## config.mk

```make
export PLATFORM = ihp-sg13g2
export DESIGN_NAME = ahb_sram_slave
export DESIGN_NICKNAME = d
export VERILOG_FILES = /design/src/rtl/ahb_pkg.sv /design/src/rtl/sram_1rw.sv /design/src/rtl/ahb_sram_slave.sv
export SDC_FILE = /design/constraint.sdc
export NUM_CORES = 2
export LEC_CHECK = 0
export ABC_CLOCK_PERIOD_IN_PS = 2300
export BUFFER_PORTS_ARGS = -buffer_cell sg13g2_buf_2
export CAP_MARGIN = 40
export CORE_ASPECT_RATIO = 0.8
export CORE_MARGIN = 24
export CORE_UTILIZATION = 55
export CTS_BUF_LIST = sg13g2_buf_4
export DETAILED_ROUTE_END_ITERATION = 7
export GPL_ROUTABILITY_DRIVEN = 0
export HOLD_SLACK_MARGIN = 0.08
export PLACE_DENSITY = 0.79
export SLEW_MARGIN = 20
export SYNTH_ARGS = -nofsm -noshare
export SYNTH_HDL_FRONTEND = slang
export SYNTH_HIERARCHICAL = 1
export SYNTH_SLANG_ARGS = --single-unit
```

## constraint.sdc

```tcl
create_clock -name i_clk -period 2.3 [get_ports i_clk]
set_input_delay 0.115 -clock i_clk [delete_from_list [all_inputs] [get_ports i_clk]]
set_output_delay 0.115 -clock i_clk [all_outputs]
set_load 0.01 [all_outputs]
```

## src/rtl/ahb_pkg.sv

```systemverilog
// AHB-Lite encodings shared by the AHB master and slaves of this IP.
package ahb_pkg;

    localparam logic [1:0] HTRANS_IDLE   = 2'b00;
    localparam logic [1:0] HTRANS_BUSY   = 2'b01;
    localparam logic [1:0] HTRANS_NONSEQ = 2'b10;
    localparam logic [1:0] HTRANS_SEQ    = 2'b11;

    localparam logic [2:0] HSIZE_WORD    = 3'b010;

    localparam logic       HRESP_OKAY    = 1'b0;
    localparam logic       HRESP_ERROR   = 1'b1;

    // NONSEQ and SEQ are the only transfer types that open a data phase.
    function automatic logic htrans_active(input logic [1:0] htrans);
        return (htrans == HTRANS_NONSEQ) || (htrans == HTRANS_SEQ);
    endfunction

endpackage

```

## src/rtl/sram_1rw.sv

```systemverilog
// Single-port word memory: synchronous write, combinational read, no reset.
module sram_1rw #(
    parameter int DEPTH  = 64,
    parameter int WIDTH  = 32,
    parameter int ADDR_W = $clog2(DEPTH)
) (
    input  logic              clk,
    input  logic              we,
    input  logic [ADDR_W-1:0] addr,
    input  logic [WIDTH-1:0]  wdata,
    output logic [WIDTH-1:0]  rdata
);

    logic [WIDTH-1:0] words [DEPTH];

    genvar gi;
    generate
        for (gi = 0; gi < DEPTH; gi++) begin : g_word
            logic [WIDTH-1:0] word_reg;

            always_ff @(posedge clk) begin
                if (we && (addr == ADDR_W'(gi))) begin
                    word_reg <= wdata;
                end
            end

            assign words[gi] = word_reg;
        end
    endgenerate

    assign rdata = words[addr];

endmodule

```

## src/rtl/ahb_sram_slave.sv

```systemverilog
// AHB-Lite slave fronting a word-addressed register file, with programmable
// wait states, two-cycle ERROR responses for illegal beats and write-to-read forwarding.
module ahb_sram_slave
    import ahb_pkg::*;
#(
    parameter int                    ADDR_WIDTH  = 32,
    parameter int                    DATA_WIDTH  = 32,
    parameter int                    MEM_DEPTH   = 64,
    parameter logic [ADDR_WIDTH-1:0] BASE_ADDR   = '0,
    parameter int                    WAIT_STATES = 0
) (
    input  logic                  i_clk,
    input  logic                  i_reset_n,
    input  logic                  i_hsel,
    input  logic [ADDR_WIDTH-1:0] i_haddr,
    input  logic [1:0]            i_htrans,
    input  logic                  i_hwrite,
    input  logic [2:0]            i_hsize,
    input  logic [2:0]            i_hburst,
    input  logic [DATA_WIDTH-1:0] i_hwdata,
    input  logic                  i_hready,
    output logic                  o_hreadyout,
    output logic [DATA_WIDTH-1:0] o_hrdata,
    output logic                  o_hresp,
    output logic [7:0]            o_err_count
);

    localparam int IDX_W = $clog2(MEM_DEPTH);

    localparam logic [2:0] D_IDLE = 3'd0;
    localparam logic [2:0] D_WAIT = 3'd1;
    localparam logic [2:0] D_DATA = 3'd2;
    localparam logic [2:0] D_ERR1 = 3'd3;
    localparam logic [2:0] D_ERR2 = 3'd4;

    logic [2:0]            state_reg, state_next;
    logic [2:0]            wait_cnt_reg, wait_cnt_next;
    logic [IDX_W-1:0]      idx_reg;
    logic                  write_reg;
    logic [DATA_WIDTH-1:0] rdata_reg;
    logic [7:0]            err_count_reg;
    logic                  fwd_valid_reg;
    logic [IDX_W-1:0]      fwd_idx_reg;
    logic [DATA_WIDTH-1:0] fwd_data_reg;

    logic [ADDR_WIDTH-1:0] offset;
    logic [IDX_W-1:0]      addr_idx;
    logic                  in_window;
    logic                  legal;
    logic                  addr_phase_open;
    logic                  take;
    logic [2:0]            dispatch_state;
    logic                  write_beat;
    logic                  read_beat;
    logic [DATA_WIDTH-1:0] mem_rdata;
    logic [DATA_WIDTH-1:0] read_word;
    logic                  unused_inputs;

    // Bursts carry their own address per beat and are never wrapped here.
    assign unused_inputs = ^i_hburst;

    // Window is aligned to its size, so anything below BASE wraps to a large offset.
    assign offset    = i_haddr - BASE_ADDR;
    assign addr_idx  = offset[IDX_W+1:2];
    assign in_window = (offset[ADDR_WIDTH-1:IDX_W+2] == '0);
    assign legal     = (i_hsize == HSIZE_WORD) && (i_haddr[1:0] == 2'b00) && in_window;

    // A new address phase is only sampled while the slave is driving hreadyout high.
    assign addr_phase_open = (state_reg == D_IDLE) || (state_reg == D_DATA) || (state_reg == D_ERR2);
    assign take            = i_hsel && i_hready && htrans_active(i_htrans) && addr_phase_open;

    always_comb begin
        dispatch_state = D_IDLE;
        if (take) begin
            if (!legal) begin
                dispatch_state = D_ERR1;
            end else if (WAIT_STATES == 0) begin
                dispatch_state = D_DATA;
            end else begin
                dispatch_state = D_WAIT;
            end
        end
    end

    always_comb begin
        state_next    = state_reg;
        wait_cnt_next = wait_cnt_reg;
        case (state_reg)
            D_IDLE, D_DATA, D_ERR2: begin
                state_next = dispatch_state;
                if (dispatch_state == D_WAIT) begin
                    wait_cnt_next = 3'(WAIT_STATES);
                end
            end
            D_WAIT: begin
                wait_cnt_next = wait_cnt_reg - 3'd1;
                if (wait_cnt_reg == 3'd1) begin
                    state_next = D_DATA;
                end
            end
            D_ERR1:  state_next = D_ERR2;
            default: state_next = D_IDLE;
        endcase
    end

    assign write_beat = (state_reg == D_DATA) && write_reg;
    assign read_beat  = (state_reg == D_DATA) && !write_reg;

    sram_1rw #(
        .DEPTH  (MEM_DEPTH),
        .WIDTH  (DATA_WIDTH),
        .ADDR_W (IDX_W)
    ) u_mem (
        .clk   (i_clk),
        .we    (write_beat),
        .addr  (idx_reg),
        .wdata (i_hwdata),
        .rdata (mem_rdata)
    );

    // Keeps read-after-write correct even if the memory is swapped for one with write latency.
    assign read_word = (fwd_valid_reg && (fwd_idx_reg == idx_reg)) ? fwd_data_reg : mem_rdata;

    always_ff @(posedge i_clk or negedge i_reset_n) begin
        if (!i_reset_n) begin
            state_reg     <= D_IDLE;
            wait_cnt_reg  <= '0;
            idx_reg       <= '0;
            write_reg     <= 1'b0;
            rdata_reg     <= '0;
            err_count_reg <= '0;
            fwd_valid_reg <= 1'b0;
            fwd_idx_reg   <= '0;
            fwd_data_reg  <= '0;
        end else begin
            state_reg    <= state_next;
            wait_cnt_reg <= wait_cnt_next;
            if (take) begin
                idx_reg   <= addr_idx;
                write_reg <= i_hwrite;
            end
            if (read_beat) begin
                rdata_reg <= read_word;
            end
            if ((state_reg == D_ERR1) && (err_count_reg != 8'hFF)) begin
                err_count_reg <= err_count_reg + 8'd1;
            end
            fwd_valid_reg <= write_beat;
            if (write_beat) begin
                fwd_idx_reg  <= idx_reg;
                fwd_data_reg <= i_hwdata;
            end
        end
    end

    assign o_hreadyout = !((state_reg == D_WAIT) || (state_reg == D_ERR1));
    assign o_hresp     = ((state_reg == D_ERR1) || (state_reg == D_ERR2)) ? HRESP_ERROR : HRESP_OKAY;
    assign o_hrdata    = read_beat ? read_word : rdata_reg;
    assign o_err_count = err_count_reg;

endmodule
```

==> run metrics <==
I/O pin cnt=119; clock sinks=2,140; Syn Area/Cell=28.89 sq um; commonest non-fill, non-tap cell in the layout=dfrbpq_1; CP Max Fanout=8; post-DR vias/cell=6.151; Max Fclk=352.8 MHz; Final Cell Area=0.2123 sq mm; H-tree level count=6; DP HPWL=278.8 mm; final setup vio count=32; FF-to-FF setup slack=0.11 ns; Final Hold Viols=0; FP Rows=134; vias in the first global route=65,480; Max VDD drop=9.352 mV; slowest stage delay, CP=0.24 ns; Die W=688.4 um; Synth top area share=58.11%; crit path from=idx_reg[2]$_DFFE_PN0P_; clock buffer depth=4; gr ovfl total=0; Iter 0 DRT Violations=2,873; die area=0.3857 sq mm; Slowest-stage cell, CP=dfrbpq_2; Slew @ Worst Pin=0.5053 ns; Slew Limit Headroom=79.85%; final wirelength=373.5 mm; post-synth cell types=37; Pleak=8495 nW; drt first pass iters=5; chip height=560.3 um; post-synthesis cell count=6,245; multi-input logic area=0.06548 sq mm; Setup CP Type=reg -> out; CORE AREA=0.3243 sq mm; DRC=0; top cells by area, synth=dfrbpq_1, mux2_1, mux4_1, buf_8, a22oi_1; RSZ-0062 raised after global routing=true; n_taps=0; ratio of cells with drive above 1 in the final layout=14.69%; most frequent cells in the layout=dfrbpq_1, mux2_1, tiehi, buf_1, buf_4; crit end category=output port; crit-path cells=nor2b_2 -> buf_2 -> buf_2 -> buf_1 -> buf_2 -> a22oi_1 -> a21oi_1 -> or4_1 -> o21ai_1 -> buf_2 -> a22oi_1 -> buf_2; Syn. warnings=4; final worst slack=-0.5344 ns; Inserted Diodes=0; status=finished with violations; fin util=65.47%; Placement Cell Area=0.1988 sq mm; CTS root buf=buf_4; DR vias=60,110; CP Data Arrival Time=2.72 ns; Max Cap Viol=0; sequential element share of the synthesized area=58.11%; post-layout min period=2.834 ns; failing checks=fanout limit, setup timing; Cell Pwr Density=482.2 mW/mm^2; Tcrit/Tclk final=123.2%; R2R depth=10; TritonCTS clock tree=done; Main synth FF type=dfrbpq_1; CTS buffer count=430; initial core utilization=55.63%; area delta synth->final=17.68%; FF/Latch Area=0.1048 sq mm; Worst-path clk slew=0.05 ns; Min-Delay Path Class=in -> reg; antenna-violating nets left=0; PortBufs=114; max-fanout violation count=1; clock skew=0.03080 ns; Clock Latency Late Sink=0.74 ns; antenna violations before repair=8; Yosys reg bits=2,140; nets@finish=9,599; Crit Reg-Reg Startpoint=state_reg[1]$_DFFE_PN0P_; most frequent CP cell=buf_2; Max Slew Vio Count=0; Avg WL per Cell=38.22 um; mapped cell area=0.1804 sq mm; Critical Path Start Type=register; data required time of the worst path=2.18 ns; largest net degree at the start of global routing=17; worst setup path endpoint=o_hrdata[2]; post-synth top area cell=dfrbpq_1; setup_tns=-13.09 ns; Filler cells=13,810; GRT Resource Usage Total=12.09%; global-route wire length before repair=541.0 mm; Worst R2R End=u_mem/g_word[0].word_reg[30]$_DFFE_PP_; max FFs per register=2,048
Yosys cell counts, types with 36 or more instances:
| master | number |
|---|---|
| a21oi_1 | 162 |
| a22oi_1 | 288 |
| buf_1 | 283 |
| buf_2 | 87 |
| buf_4 | 123 |
| buf_8 | 226 |
| dfrbpq_1 | 2140 |
| inv_1 | 38 |
| mux2_1 | 2095 |
| mux4_1 | 512 |
| nand2_1 | 36 |
| nor2_1 | 47 |
| nor4_1 | 38 |
per-layer routing:
| metal | global-route usage, % | vias to the layer above | part of all wire (%) | routed length (um) |
|---|---|---|---|---|
| Metal4 | 0.1926 | 37 | 2.1 | 7681 |
| Metal3 | 21.77 | 1063 | 49 | 182100 |
| Metal2 | 26.75 | 28710 | 49 | 183100 |
| Metal1 | - | 30310 | - | - |
| Metal5 | 0.02694 | - | 0.18 | 684 |
area by class of cell:
type | count | area share [%]
timing repair buffer | 1527 | 8.904
sequential | 2140 | 49.38
multi-input combinational | 3337 | 30.84
clock buffer | 465 | 3.179
tie | 2048 | 7.000
inverter | 38 | 0.09742
clock inverter | 218 | 0.6024
through the flow:
| step | setup WS, ns | std cells | hold slack, ns | total power, mW |
|---|---|---|---|---|
| after CTS | -0.5855 | 9742 | 0.09031 | 101.1 |
| after global routing | -0.7680 | 9773 | 0.08417 | 105.0 |
| after detailed placement | -0.6703 | 8932 | 0.2703 | 82.79 |
| final | -0.5344 | 9773 | 0.2017 | 102.4 |
| after floorplan | 0.8281 | 8292 | 0.2120 | 75.91 |
| after global placement | -0.001317 | 8929 | 0.2695 | 82.27 |
cell families (layout without fill, tap and decap cells):
family / Yosys count / in the layout / share of synthesized area [%]
and+or+nand+nor: 229 / 229 / 1.271
buffers and inverters: 767 / 2248 / 5.886
DFF: 2140 / 2140 / 58.11
other: 1 / 2048 / 0.004023
AOI/OAI and AO/OA: 488 / 488 / 2.746
xor gates and xnor gates: 13 / 13 / 0.1046
muxes: 2607 / 2607 / 31.88
worst min-delay path by stage:
stage / end / slack, ns / from / cells after the start
after CTS: u_mem/g_word[3].word_reg[22]$_DFFE_PP_ / 0.09 / i_hwdata[22] / 4
after global routing: u_mem/g_word[51].word_reg[23]$_DFFE_PP_ / 0.08 / i_hwdata[23] / 4
after detailed placement: wait_cnt_reg[2]$_DFFE_PN0P_ / 0.27 / wait_cnt_reg[2]$_DFFE_PN0P_ / 1
after global placement: wait_cnt_reg[2]$_DFFE_PN0P_ / 0.27 / wait_cnt_reg[2]$_DFFE_PN0P_ / 1
after floorplan: fwd_data_reg[0]$_DFFE_PN0P_ / 0.21 / i_reset_n / 0
final: u_mem/g_word[51].word_reg[23]$_DFFE_PP_ / 0.20 / i_hwdata[23] / 4
power breakdown:
part,switching [mW],internal [mW],total [mW]
Sequential,1.63,56.3,58.0
Clock,9.38,7.76,17.2
Combinational,10.7,16.6,27.3
Total,21.7,80.7,102
worst max-delay path: cells and delay by family, from the launching register on:
| kind | cells | cell delay, ns |
|---|---|---|
| buffers and inverters | 6 | 0.90 |
| AOI/OAI and AO/OA | 4 | 0.51 |
| DFF | 1 | 0.24 |
| and+or+nand+nor | 2 | 0.32 |
timing repair:
action                                 in CTS  in global routing
endpoints found under the hold margin    1766                 21
setup endpoints to repair                1180                 59
resized for setup                         350                110
pin swaps                                 107                117
setup buffers                              38                 27
hold buffers                               92                  9
Power figures use the tool's default switching activity.
